===== config.mk =====
export PLATFORM = ihp-sg13g2
export DESIGN_NAME = vram_arbiter
export DESIGN_NICKNAME = d
export VERILOG_FILES = /design/src/rtl/vram_arbiter.sv
export SDC_FILE = /design/constraint.sdc
export NUM_CORES = 1
export LEC_CHECK = 0
export BUFFER_PORTS_ARGS = -buffer_cell sg13g2_buf_2
export CORE_ASPECT_RATIO = 1.5
export CORE_MARGIN = 24
export CORE_UTILIZATION = 57
export DETAILED_ROUTE_END_ITERATION = 8
export GPL_ROUTABILITY_DRIVEN = 1
export MAX_ROUTING_LAYER = Metal4
export PLACE_DENSITY = 0.82
export SLEW_MARGIN = 0
export SYNTH_ARGS = -nofsm -noshare
export SYNTH_HDL_FRONTEND = slang
export SYNTH_SLANG_ARGS = --single-unit

===== constraint.sdc =====
create_clock -name clk -period 1.5 [get_ports clk]
set_input_delay 0.075 -clock clk [delete_from_list [all_inputs] [get_ports clk]]
set_output_delay 0.075 -clock clk [all_outputs]
set_load 0.02 [all_outputs]

===== src/rtl/vram_arbiter.sv =====
// Single-port VRAM arbiter: display readout has strict priority, buffered
// host writes drain into idle cycles, and host reads follow all earlier writes.
module vram_arbiter #(
    parameter int unsigned ADDR_W     = 13,
    parameter int unsigned DATA_W     = 8,
    parameter int unsigned FIFO_DEPTH = 4
) (
    input  logic              clk,
    input  logic              rst,
    input  logic              rdoReq,
    input  logic [ADDR_W-1:0] rdoAddr,
    output logic [DATA_W-1:0] rdoData,
    output logic              rdoValid,
    input  logic              hostWrReq,
    input  logic [ADDR_W-1:0] hostWrAddr,
    input  logic [DATA_W-1:0] hostWrData,
    output logic              hostWrFull,
    input  logic              hostRdReq,
    input  logic [ADDR_W-1:0] hostRdAddr,
    output logic              hostRdBusy,
    output logic [DATA_W-1:0] hostRdData,
    output logic              hostRdDone,
    output logic [ADDR_W-1:0] memAddr,
    output logic [DATA_W-1:0] memWrData,
    output logic              memWe,
    input  logic [DATA_W-1:0] memRdData
);

    localparam int unsigned PTR_W = (FIFO_DEPTH > 1) ? $clog2(FIFO_DEPTH) : 1;
    localparam int unsigned CNT_W = PTR_W + 1;

    typedef struct packed {
        logic [ADDR_W-1:0] addr;
        logic [DATA_W-1:0] data;
    } wr_entry_t;

    // Tag of the read issued last cycle; steers memRdData to its consumer.
    typedef enum logic [1:0] {
        GRANT_NONE,
        GRANT_RDO,
        GRANT_HRD
    } grant_t;

    grant_t            last_grant;
    grant_t            grant;
    logic              wr_go;

    wr_entry_t         fifo_mem [FIFO_DEPTH];
    logic [PTR_W-1:0]  wr_ptr;
    logic [PTR_W-1:0]  rd_ptr;
    logic [CNT_W-1:0]  count;
    logic              fifo_empty;
    logic              push;
    wr_entry_t         head;

    logic              rd_pend;
    logic [ADDR_W-1:0] rd_addr;
    logic              rd_done;
    logic              rd_accept;

    logic [ADDR_W-1:0] last_addr;
    logic [DATA_W-1:0] last_wdata;
    logic [DATA_W-1:0] rdo_hold;
    logic [DATA_W-1:0] hrd_hold;

    assign fifo_empty = (count == '0);
    assign hostWrFull = (count == CNT_W'(FIFO_DEPTH));
    assign push       = hostWrReq && !hostWrFull;
    assign head       = fifo_mem[rd_ptr];

    // A completing read frees the read slot in the same cycle it returns data.
    assign rd_done    = (last_grant == GRANT_HRD);
    assign hostRdBusy = rd_pend && !rd_done;
    assign rd_accept  = hostRdReq && !hostRdBusy;

    assign rdoValid   = (last_grant == GRANT_RDO);
    assign hostRdDone = rd_done;
    assign rdoData    = rdoValid ? memRdData : rdo_hold;
    assign hostRdData = rd_done ? memRdData : hrd_hold;

    // Grant state register.
    always_ff @(posedge clk) begin
        if (rst) begin
            last_grant <= GRANT_NONE;
        end else begin
            last_grant <= grant;
        end
    end

    // Per-cycle grant: readout, then buffered writes, then the pending host read.
    always_comb begin
        grant     = GRANT_NONE;
        wr_go     = 1'b0;
        memWe     = 1'b0;
        memAddr   = last_addr;
        memWrData = last_wdata;
        if (!rst) begin
            if (rdoReq) begin
                grant   = GRANT_RDO;
                memAddr = rdoAddr;
            end else if (!fifo_empty) begin
                wr_go     = 1'b1;
                memWe     = 1'b1;
                memAddr   = head.addr;
                memWrData = head.data;
            end else if (hostRdBusy) begin
                grant   = GRANT_HRD;
                memAddr = rd_addr;
            end
        end
    end

    // Bus hold registers and returned-data holding registers.
    always_ff @(posedge clk) begin
        if (rst) begin
            last_addr  <= '0;
            last_wdata <= '0;
            rdo_hold   <= '0;
            hrd_hold   <= '0;
        end else begin
            last_addr  <= memAddr;
            last_wdata <= memWrData;
            rdo_hold   <= rdoData;
            hrd_hold   <= hostRdData;
        end
    end

    // Write FIFO storage.
    always_ff @(posedge clk) begin
        if (push) begin
            fifo_mem[wr_ptr] <= '{addr: hostWrAddr, data: hostWrData};
        end
    end

    // Write FIFO pointers and occupancy.
    always_ff @(posedge clk) begin
        if (rst) begin
            wr_ptr <= '0;
            rd_ptr <= '0;
            count  <= '0;
        end else begin
            if (push) begin
                wr_ptr <= wr_ptr + PTR_W'(1);
            end
            if (wr_go) begin
                rd_ptr <= rd_ptr + PTR_W'(1);
            end
            unique case ({push, wr_go})
                2'b10:   count <= count + CNT_W'(1);
                2'b01:   count <= count - CNT_W'(1);
                default: count <= count;
            endcase
        end
    end

    // Host read request latch; a new request may overlap the done pulse.
    always_ff @(posedge clk) begin
        if (rst) begin
            rd_pend <= 1'b0;
            rd_addr <= '0;
        end else if (rd_accept) begin
            rd_pend <= 1'b1;
            rd_addr <= hostRdAddr;
        end else if (rd_done) begin
            rd_pend <= 1'b0;
        end
    end

endmodule


==> Word level (Yosys, flattened, before mapping) <==
Memory sizes are Yosys's and may differ from the RTL's. A register that Yosys moved wholly into a read port is not among the register bits.
Cells that the tools add are included.
{ "totals": {"memories": 1, "in_bits": 60, "out_inout_bits": 42, "reg_bits": 60, "elab_cells": 54, "ramBits": 84} }
{ "mem_list": {"columns": ["name", "words", "width", "read_ports", "rd_clocked_by_memory_dff", "wr", "line_no", "text"], "rows": [
  ["fifo_mem", 4, 21, 1, 1, 1, "48", "wr_entry_t fifo_mem [FIFO_DEPTH];"]
]} }
{ "classes": {"n_eq_ne": 5, "n_addsub": 4, "muxes": 22, "n_reduce_logical": 10, "n_bitwise": 1} }
{ "op_table": {"columns": ["cell", "n"], "rows": [
  ["13-bit two-way mux", 4],
  ["8-bit two-way mux", 5],
  ["1-bit two-way mux", 9],
  ["2-bit two-way mux", 3],
  ["3-bit one-hot mux with 2 select lines", 1],
  ["2-bit by 1-bit adder with 2-bit output (second input constant)", 2],
  ["2-bit by 1-bit equality test with 1-bit output (second input constant)", 2],
  ["2-bit equality test (second input constant)", 2],
  ["2-bit nonzero test", 2],
  ["3-bit by 1-bit adder with 3-bit output (second input constant)", 1],
  ["3-bit equality test (second input constant)", 1],
  ["1-bit logical AND", 3],
  ["1-bit logical NOT", 3],
  ["3-bit logical NOT", 1],
  ["3-bit OR reduction", 1],
  ["3-bit by 1-bit subtractor with 3-bit output (second input constant)", 1],
  ["1-bit inverter", 1]
]} }

==> Longest topological paths before layout <==
Gate-level depths: netlist of the first run.
{ "logic_depth": {"depth_word": 7, "mapped_depth": 7, "mapped_depth_nobuf": 4} }

==> Least setup slack after synthesis of the first run <==
OpenSTA, ideal clock, no wires.
{ "synth_timing": {"kind": "register to register", "start": "reg count[2]", "end": "reg last_wdata[4]", "period_less_slack_ns": 1.079, "t_arrival_ns": 0.957, "stages_incl_launch_ff": 8, "setup_ns": 0.122, "required_ns": 1.378, "slack_ns": 0.421, "n_path_buf": 3, "cell_sequence": "dfrbpq_1 > buf_16 > or3_1 > and2_1 > buf_8 > buf_16 > mux2_2 > nor2b_1"} }
{ "synth_between": {"elab_chain_cells": 4} }
{ "synth_lines": {"columns": ["item", "line_no", "text"], "rows": [
  ["start: declaration", "51", "logic [CNT_W-1:0] count;"],
  ["start signal: assignment", "149", "2'b10: count <= count + CNT_W'(1);"],
  ["start signal: assignment", "150", "2'b01: count <= count - CNT_W'(1);"],
  ["start signal: assignment", "151", "default: count <= count;"],
  ["3-bit logical NOT", "66", "assign fifo_empty = (count == '0);"],
  ["8-bit two-way mux", "101", "end else if (!fifo_empty) begin"],
  ["8-bit two-way mux", "98", "if (rdoReq) begin"],
  ["8-bit two-way mux", "97", "if (!rst) begin"],
  ["named net memWrData[4]", "24", "output logic [DATA_W-1:0] memWrData,"],
  ["end signal: assignment", "122", "last_wdata <= memWrData;"],
  ["end: declaration", "62", "logic [DATA_W-1:0] last_wdata;"]
]} }
The timed path passes the listed nets, and every way through them passes these cells.
A chain may end at the register's enable or synchronous reset.

==> Worst setup path after layout of the first run <==
{ "layout_timing": {"start": "reg last_grant[0]", "end": "out memAddr[2]"} }
{ "layout_between": {"elab_chain_cells": 7} }
{ "layout_lines": {"columns": ["item", "line_no", "text"], "rows": [
  ["start: declaration", "44", "grant_t last_grant;"],
  ["start signal: assignment", "86", "last_grant <= grant;"],
  ["2-bit equality test", "72", "assign rd_done = (last_grant == GRANT_HRD);"],
  ["1-bit logical NOT", "73", "assign hostRdBusy = rd_pend && !rd_done;"],
  ["1-bit logical AND", "73", null],
  ["13-bit two-way mux", "106", "end else if (hostRdBusy) begin"],
  ["13-bit two-way mux", "101", null],
  ["13-bit two-way mux", "98", null],
  ["13-bit two-way mux", "97", null],
  ["end: declaration", "23", "output logic [ADDR_W-1:0] memAddr,"]
]} }
Every way passes these cells.

==> results of run 1 <==
[Yosys cell counts, types with 2 or more instances]
cell	n	share of area
a21oi_1	30	0.022
nand3_1	19	0.014
dfrbpq_1	146	0.57
mux2_1	101	0.15
nand2b_1	4	0.0029
a22oi_1	12	0.010
mux4_1	21	0.064
inv_1	18	0.0078
buf_8	12	0.023
xnor2_1	3	0.0035
and3_1	14	0.014
and2_1	4	0.0029
o21ai_1	15	0.011
a21oi_2	2	0.0023
a21o_1	2	0.0020
buf_2	12	0.0087
nand2_1	54	0.031
nor2_1	10	0.0058
nor2b_1	25	0.018
buf_16	3	0.011
buf_1	13	0.0075
mux2_2	8	0.013
[cell type report]
| type | count | area (µm²) |
|---|---|---|
| clock buffers | 49 | 1500 |
| clock inverters | 14 | 76.2 |
| fillers | 728 | 4270 |
| inverters | 18 | 98.0 |
| multi-input cells | 332 | 4670 |
| flip-flops and latches | 146 | 7160 |
| tie cells | 146 | 1060 |
| repair buffers | 236 | 2650 |
[stage by stage]
stage / hold WS, ns / utilization / setup slack [ns] / instance area (µm²)
2_1_floorplan: 0.181 / - / 0.421 / 13600
3_3_place_gp: 0.246 / 0.666 / 0.207 / 14300
3_5_place_dp: 0.250 / 0.666 / 0.180 / 14300
4_1_cts: 0.0248 / 0.787 / -0.0299 / 16900
5_1_grt: 0.0388 / 0.801 / -0.0939 / 17200
6_report: 0.0503 / 0.801 / 0.00290 / 17200
[cells in the final DEF, fill, tap and decap left out, drive strengths merged, types with 2 or more instances in the layout]
cell / n
buf: 227
tiehi: 146
dfrbpq: 146
mux2: 109
dlygate4sd3: 58
nand2: 54
inv: 32
a21oi: 32
nor2b: 26
mux4: 21
nand3: 19
o21ai: 15
and3: 14
a22oi: 12
nor2: 11
and2: 4
nand2b: 4
xnor2: 3
a21o: 2
[worst reg2reg max path, stage by stage (launching register included)]
cell      delay [ns]
dfrbpq_2        0.19
buf_1           0.10
buf_1           0.11
nor2_2          0.06
a21oi_2         0.11
nand3b_1        0.37
buf_2           0.25
mux2_1          0.16
[final timing paths]
path,to,slack (ns),cells after the start
hold / removal,rd_ptr[1]$_SDFFE_PP0P_,0.05,5
hold reg to reg,rd_addr[2]$_SDFFE_PP0P_,0.30,2
setup reg to reg,fifo_mem[1][12]$_DFFE_PP_,0.04,7
setup / recovery,memAddr[2],0.003,7
[routing by layer]
layer / track usage / share of wire
Metal5: - / 0
Metal2: 0.236 / 0.56
Metal3: 0.132 / 0.42
Metal4: 0 / 0.028
[kinds of logic (layout without fill, tap and decap cells)]
group                     count (synthesis)  count (layout)  synth area share
other                                     1             146          0.000579
and+or+nand+nor                         137             137            0.0957
DFF                                     146             146             0.570
xor gates and xnor gates                  4               4           0.00463
buffers and inverters                    59             317            0.0586
AOI/OAI and AO/OA                        61              61            0.0473
muxes                                   130             130             0.223
[timing repair]
item | CTS | global route
hold endpoints to repair | 128 | 0
gates resized for setup | 15 | 24
hold buffers | 58 | 0
pin swaps | 4 | 23
setup buffers | 3 | 23
setup endpoints to repair | 21 | 28
[power by group through the flow]
stage               Sequential (µW)  Combinational, µW  Clock, µW
floorplan                      6480                944          0
global placement               6560               1160          0
detailed placement             6600               1200          0
CTS                            6570               1310       4580
global route                   6610               1490       4800
finish                         6560               1370       4560
[flip-flops by register name, indices dropped and copies added, names as in the netlist, 3 cells and up, named ones only]
signal / cells
fifo_mem: 84
last_addr: 13
rdo_hold: 8
hrd_hold: 8
rd_addr: 13
count: 3
last_wdata: 8
==> flow_summary.json, run 1 <==
{
  "cts.sinks": 146,
  "synth_flop_cell": "dfrbpq_1",
  "vias": 5202,
  "numPortBuffers": 101,
  "clk_pin_slew_worst_paths_ns": 0.03,
  "placedCellCount": 794,
  "die_y_um": 230,
  "slew_headroom": 0.842,
  "hp-class": "in2reg",
  "max_stage_delay_ns": 0.17,
  "first_iter_violations": 283,
  "htree_levels": 5,
  "path_cells": "nand2b_2 -> buf_8 -> buf_1 -> and3_1 -> o21ai_1 -> nand3_1 -> buf_2",
  "gp_congestion": 0.721,
  "min_period_over_period": 0.998,
  "diodes": 0,
  "wire_per_inst_um": 27.2,
  "grt_pass1_vias": 5460,
  "r2r-start": "count[1]$_SDFFE_PP0P_",
  "dr_wl_metal4_um": 718,
  "totalWireLength_mm": 25.6,
  "stdcell_count": 941,
  "grt_start_max_net_pins": 17,
  "die_w_um": 169,
  "violations": "max-fanout violations",
  "ys_warn_count": 1,
  "dr.pass1.iters": 4,
  "p_comb_frac": 0.110,
  "metal2_length_mm": 14.2,
  "synth_seq_cells": 146,
  "boundaryPins": 102,
  "cpMaxStageDelayCell": "dfrbpq_1",
  "ir_drop_mv": 9.26,
  "clockPowerShare": 0.365,
  "cts_tree": "done",
  "crit_start": "last_grant[0]$_SDFF_PP0_",
  "ys_seq_area_frac": 0.570,
  "root_buffer": "buf_8",
  "min_from": "rst",
  "start_kind": "flop",
  "grt_usage": 0.123,
  "synth_area_um2": 12500,
  "synth_cells": 538,
  "ant_nets": 0,
  "grt_setup_unrepaired": "true",
  "critPathBufInv": 3,
  "coreArea_um2": 21500,
  "num_rows": 47,
  "start_util": 0.583,
  "fp.dieArea_um2": 38800,
  "finalSetupViolations": 0,
  "drv_slew": 0,
  "taps": 0,
  "status": "finished, violations left",
  "worstPathMaxFanout": 8,
  "critical-path-top-delay-family": "simple AND/OR/NAND/NOR gates",
  "min_period_ns": 1.50,
  "drive_gt1_frac": 0.211,
  "clock_latency_ns": 0.37,
  "finalPower_uw": 12500,
  "drv_fanout": 1,
  "critPathKind": "reg2out",
  "area_growth_pct": 37.3,
  "final_nets": 989,
  "switching_share": 0.176,
  "p_int_uw": 10300,
  "synth_area_per_cell_um2": 23.3,
  "fin_skew_ns": 0.0107,
  "overflow": 0,
  "hold_viol_final": 0,
  "worst_slew_pin_slew_ns": 0.396,
  "power_frac_seq": 0.525,
  "setup_tns_ns": 0,
  "numCtsBuffers": 49,
  "place_hpwl_mm": 17.2,
  "antenna_found_initial": 0,
  "grt_pass1_wl_mm": 39.0,
  "p_per_area_nw_per_um2": 725,
  "clk_path_buf_depth": 3,
  "leakage_uw": 0.434,
  "crit_path_end_kind": "primary output",
  "critPathRequiredTime_ns": 1.42,
  "fmaxAchievable_mhz": 668,
  "metal3_length_mm": 10.6,
  "maxCapViolations": 0,
  "worstPathArrival_ns": 1.42,
  "via_per_inst": 5.53,
  "p_sw_uw": 2190,
  "synth.distinct_cells": 32,
  "route.detailed.drc": 0
}
No activity file was read; power rests on OpenSTA's default activity.
==> run 2: changes to the inputs <==
- CORE_UTILIZATION: 57 -> 35
- PLACE_DENSITY: 0.82 -> 0.54
==> run 2 against run 1 <==
Effect of this change:
- wire length decreased by 5.2%
- sequential share of layout area grew 0.25 points
- the run still ends with max-fanout violations unresolved
- cell area fell by 0.60%
- final cell count decreased by 0.11%
- global-route usage shrank 4.3 points
- clock power about the same
- core utilization decreased by 31 points
- register-to-register slack better by 0.12 ns
- worst setup slack improved by 0.037 ns
- die area up 46%
- sequential power about the same
==> flow_summary.json, run 2 (synthesis gave the netlist of run 1 again) <==
{
  "grt_setup_unrepaired": "true",
  "reg2regPathDepth": 6,
  "layout.area.seq_um2": 7160,
  "diodes": 0,
  "worstPathMaxFanout": 8,
  "rr_endpoint": "fifo_mem[1][6]$_DFFE_PP_",
  "top_register": "fifo_mem",
  "grt_pass1_wl_mm": 37.4,
  "finalSetupViolations": 0,
  "gp_congestion": 0.670,
  "die_w_um": 203,
  "antenna_found_initial": 0,
  "htree_levels": 5,
  "final_cell_area_um2": 17100,
  "drv_slew": 0,
  "root_buffer": "buf_8",
  "multi_input_area_um2": 4650,
  "largest_registers": "fifo_mem x84, last_addr x13, rd_addr x13",
  "slew_headroom": 0.895,
  "overflow": 0,
  "fin_skew_ns": 0.00821,
  "numCtsBuffers": 49,
  "cts.sinks": 146,
  "ant_nets": 0,
  "fmaxAchievable_mhz": 685,
  "p_per_area_nw_per_um2": 728,
  "hold_path_end": "count[2]$_SDFFE_PP0P_",
  "die_y_um": 280,
  "route.detailed.drc": 0,
  "hold_viol_final": 0,
  "coreArea_um2": 34900,
  "taps": 0,
  "metal3_length_mm": 10.7,
  "clockPowerShare": 0.368,
  "worst_slew_pin_slew_ns": 0.264,
  "p_int_uw": 10300,
  "drv_fanout": 1,
  "leakage_uw": 1.24,
  "totalWireLength_mm": 24.3,
  "layout_commonest_cell": "tiehi",
  "clk_path_buf_depth": 3,
  "min_period_ns": 1.46,
  "switching_share": 0.174,
  "largest_reg_flops": 84,
  "p_comb_frac": 0.107,
  "hold_path_depth": 5,
  "finalPower_uw": 12500,
  "dr_wl_metal4_um": 202,
  "wire_per_inst_um": 25.8,
  "area_growth_pct": 36.5,
  "drive_gt1_frac": 0.201,
  "power_frac_seq": 0.526,
  "placed_area_um2": 14300,
  "fp.dieArea_um2": 56700,
  "n_fill_cell": 1996,
  "clk_pin_slew_worst_paths_ns": 0.03,
  "worstPathArrival_ns": 1.39,
  "cts_tree": "done",
  "place_hpwl_mm": 18.3,
  "r2r-start": "count[1]$_SDFFE_PP0P_",
  "final_util": 0.490,
  "hp-class": "in2reg",
  "setup_tns_ns": 0,
  "via_per_inst": 5.22,
  "clock_latency_ns": 0.37,
  "layout_common_cells": "tiehi (146), dfrbpq_1 (140), buf_2 (112), mux2_1 (101), dlygate4sd3_1 (60)",
  "crit_path_end_kind": "primary output",
  "r2r_setup_slack_ns": 0.16,
  "p_sw_uw": 2170,
  "num_rows": 60,
  "layout_setup_ws_ns": 0.0399,
  "min_period_over_period": 0.973,
  "dr.pass1.iters": 4,
  "violations": "max-fanout violations",
  "ir_drop_mv": 10.7,
  "numPortBuffers": 101,
  "vias": 4907,
  "start_util": 0.359,
  "boundaryPins": 102,
  "first_iter_violations": 192,
  "maxCapViolations": 0,
  "critPathRequiredTime_ns": 1.42,
  "grt_start_max_net_pins": 17,
  "grt_usage": 0.0803,
  "final_nets": 988,
  "start_kind": "flop",
  "dp_worst_setup_slack_ns": 0.235,
  "critPathKind": "reg2out",
  "metal2_length_mm": 13.4,
  "status": "finished, violations left",
  "min_from": "hostWrReq",
  "grt_pass1_vias": 5413
}
run 2: worst max-delay path, cell delays in order (launching register included):
cell and delay [ns]:
dfrbpq_2 0.18, or3_1 0.18, and2_2 0.11, buf_8 0.09, buf_1 0.07, a22oi_1 0.10
nand3_1 0.15, buf_2 0.14
run 2: through the flow:
step           hold WS [ns]  cells
2_1_floorplan         0.181    683
3_3_place_gp          0.247    798
3_5_place_dp          0.251    798
4_1_cts             0.00438    926
5_1_grt              0.0343    940
6_report             0.0261    940
run 2: layout make-up:
type / instances / area share
clock buffers: 49 / 0.0879
clock inverters: 14 / 0.00445
inverters: 18 / 0.00573
multi-input cells: 332 / 0.272
flip-flops and latches: 146 / 0.419
tie cells: 146 / 0.0619
repair buffers: 235 / 0.150
run 2: repair_timing:
action,4_1_cts,5_1_grt
pin swaps,4,12
hold buffers,60,0
setup endpoints to repair,28,27
setup buffers,5,16
cloned,0,0
endpoints found under the hold margin,126,0
resized for setup,11,13
run 2: power by group through the flow:
stage / Clock, µW / Combinational [µW] / Sequential, µW
CTS: 4650 / 1320 / 6560
floorplan: 0 / 944 / 6480
global placement: 0 / 1180 / 6580
finish: 4580 / 1330 / 6550
detailed placement: 0 / 1200 / 6600
global route: 4850 / 1460 / 6610
run 2: worst max path at each step:
stage                              from                        to  slack [ns]
6_report          count[1]$_SDFFE_PP0P_                memAddr[2]        0.04
5_1_grt           count[1]$_SDFFE_PP0P_                memAddr[5]       -0.05
4_1_cts        last_grant[0]$_SDFF_PP0_                memAddr[5]       -0.02
3_5_place_dp      count[0]$_SDFFE_PP0P_  fifo_mem[1][6]$_DFFE_PP_        0.24
3_3_place_gp      count[0]$_SDFFE_PP0P_  fifo_mem[1][6]$_DFFE_PP_        0.27
2_1_floorplan     count[2]$_SDFFE_PP0P_  last_wdata[4]$_SDFF_PP0_        0.42
run 2: per-layer routing:
| layer | vias to the layer above | part of all wire | track usage |
|---|---|---|---|
| Metal3 | 36 | 0.44 | 0.0907 |
| Metal1 | 2672 | - | - |
| Metal2 | 2199 | 0.55 | 0.147 |
| Metal5 | - | 0 | - |
| Metal4 | 0 | 0.0083 | 0 |
==> run 3: changes to the inputs <==
- SETUP_SLACK_MARGIN: not set -> 0.5
==> run 3 against run 2 <==
Effect of this change:
- the run still ends with max-fanout violations unresolved
- cell area grew 14%
- sequential power is essentially flat
- worst setup slack lost 0.016 ns
- non-clock buffer count is 87 higher
- clock-buffer cell count is the same
- wire length grew 8.9%
- power is 2.9% higher
- highest routed layer unchanged
- largest cell class unchanged
==> flow_summary.json, run 3 (synthesis gave the netlist of run 1 again) <==
{
  "status": "finished, violations left",
  "violations": "max-fanout violations",
  "diodes": 0,
  "crit_top_cell": "buf_1",
  "worstPathArrival_ns": 1.40,
  "critPathRequiredTime_ns": 1.42,
  "fin_skew_ns": 0.00470,
  "hp-class": "in2reg",
  "p_comb_frac": 0.132,
  "ant_nets": 0,
  "clock_latency_ns": 0.37,
  "cts.sinks": 146,
  "clockPowerShare": 0.358,
  "cts_tree": "done",
  "finalSetupViolations": 0,
  "totalWireLength_mm": 26.4,
  "worst_slew_pin_slew_ns": 0.329,
  "place_hpwl_mm": 18.1,
  "worstPathMaxFanout": 8,
  "start_kind": "flop",
  "r2r-start": "last_grant[0]$_SDFF_PP0_",
  "dp_worst_setup_slack_ns": 0.182,
  "layout_common_cells": "tiehi (146), dfrbpq_1 (141), mux2_1 (100), buf_8 (100), buf_1 (91)",
  "area_growth_pct": 55.4,
  "placedCellCount": 799,
  "fp.dieArea_um2": 56700,
  "overflow": 0,
  "num_rows": 60,
  "start_util": 0.359,
  "hold_path_depth": 4,
  "route.detailed.drc": 0,
  "crit_path_end_kind": "primary output",
  "hold_ws_ns": 0.0124,
  "p_per_area_nw_per_um2": 658,
  "numCtsBuffers": 49,
  "antenna_found_initial": 0,
  "largest_registers": "fifo_mem x84, last_addr x13, rd_addr x13",
  "ir_drop_mv": 15.7,
  "largest_reg_flops": 84,
  "layout_commonest_cell": "tiehi",
  "min_period_over_period": 0.984,
  "slew_headroom": 0.869,
  "min_period_ns": 1.48,
  "htree_levels": 5,
  "drv_slew": 0,
  "p_int_uw": 10600,
  "coreArea_um2": 34900,
  "power_frac_seq": 0.510,
  "r2r_setup_slack_ns": 0.02,
  "grt_setup_unrepaired": "true",
  "clk_pin_slew_worst_paths_ns": 0.03,
  "vias": 5251,
  "max_stage_delay_ns": 0.18,
  "placed_area_um2": 14400,
  "critPathKind": "reg2out",
  "via_per_inst": 5.11,
  "final_nets": 1075,
  "hold_path_end": "last_addr[3]$_SDFF_PP0_",
  "maxCapViolations": 0,
  "switching_share": 0.177,
  "drv_fanout": 1,
  "root_buffer": "buf_8",
  "grt_pass1_wl_mm": 39.2,
  "hold_viol_final": 0,
  "stdcell_count": 1027,
  "min_from": "rdoAddr[3]",
  "p_sw_uw": 2270,
  "grt_pass1_vias": 5765,
  "boundaryPins": 102,
  "die_y_um": 280,
  "dr.pass1.iters": 4,
  "grt_usage": 0.0849,
  "path_cells": "nand2b_2 -> buf_1 -> buf_1 -> buf_1 -> buf_1 -> buf_2 -> buf_8 -> mux2_1 -> buf_8",
  "drive_gt1_frac": 0.280,
  "grt_start_max_net_pins": 17,
  "layout_setup_ws_ns": 0.0241,
  "cpMaxStageDelayCell": "dfrbpq_1",
  "wire_per_inst_um": 25.7,
  "final_cell_area_um2": 19500,
  "clk_path_buf_depth": 3,
  "fmaxAchievable_mhz": 678,
  "leakage_uw": 1.16,
  "die_w_um": 203,
  "taps": 0,
  "numPortBuffers": 101,
  "top_register": "fifo_mem",
  "reg2regPathDepth": 15,
  "first_iter_violations": 142,
  "gp_congestion": 0.698,
  "rr_endpoint": "last_addr[4]$_SDFF_PP0_"
}
run 3: cell count changes in the layout (fill, tap and decap cells not counted), sizes merged:
cell,delta
dlygate4sd3,-6
buf,+93
run 3: worst max path at each step:
stage                                         from                         to
after floorplan              count[1]$_SDFFE_PP0P_   last_wdata[4]$_SDFF_PP0_
after global placement       count[0]$_SDFFE_PP0P_  fifo_mem[2][18]$_DFFE_PP_
after detailed placement     count[0]$_SDFFE_PP0P_  fifo_mem[2][15]$_DFFE_PP_
after CTS                                     flop                 memAddr[1]
after global routing      last_grant[0]$_SDFF_PP0_    last_addr[4]$_SDFF_PP0_
final                     last_grant[0]$_SDFF_PP0_              hostRdData[5]
run 3: worst max-delay path: cells and delay by family, from the launching register on:
family / cells / cell delay [ns]
buffers and inverters: 7 / 0.57
DFF: 1 / 0.18
and+or+nand+nor: 1 / 0.13
muxes: 1 / 0.17
run 3: per-layer routing:
layer   up-vias  share of wire  wire, µm  GRT usage
Metal2     2339           0.56     14700      0.157
Metal5        -              0         0          -
Metal1     2852              -         -          -
Metal4        0          0.020       517    0.00165
Metal3       60           0.42     11200     0.0933
run 3: cell type report:
cell class	instances	area [µm²]
timing repair buffer	322	4760
multi-input combinational	332	4820
clock buffer	49	1500
sequential	146	7160
clock inverter	14	76.2
fill	1800	15500
inverter	18	109
tie	146	1060
run 3: stage by stage:
| step | power, µW | setup TNS, ns | util |
|---|---|---|---|
| 3_5_place_dp | 7820 | 0 | 0.411 |
| 3_3_place_gp | 7760 | 0 | 0.411 |
| 4_1_cts | 12700 | 0 | 0.519 |
| 2_1_floorplan | 7430 | 0 | - |
| 5_1_grt | 13300 | -0.912 | 0.558 |
| 6_report | 12800 | 0 | 0.558 |
run 3: power groups by stage:
| stage | clock [µW] | sequential [µW] | combinational, µW |
|---|---|---|---|
| global placement | 0 | 6560 | 1200 |
| detailed placement | 0 | 6590 | 1220 |
| floorplan | 0 | 6490 | 946 |
| global route | 4860 | 6610 | 1830 |
| CTS | 4660 | 6550 | 1510 |
| finish | 4590 | 6540 | 1690 |
run 3: repair_timing:
| action | CTS | global route |
|---|---|---|
| hold buffers | 54 | 0 |
| setup endpoints to repair | 154 | 175 |
| endpoints found under the hold margin | 119 | 0 |
| pin swaps | 29 | 43 |
| resized for setup | 106 | 117 |
| setup buffers | 75 | 36 |
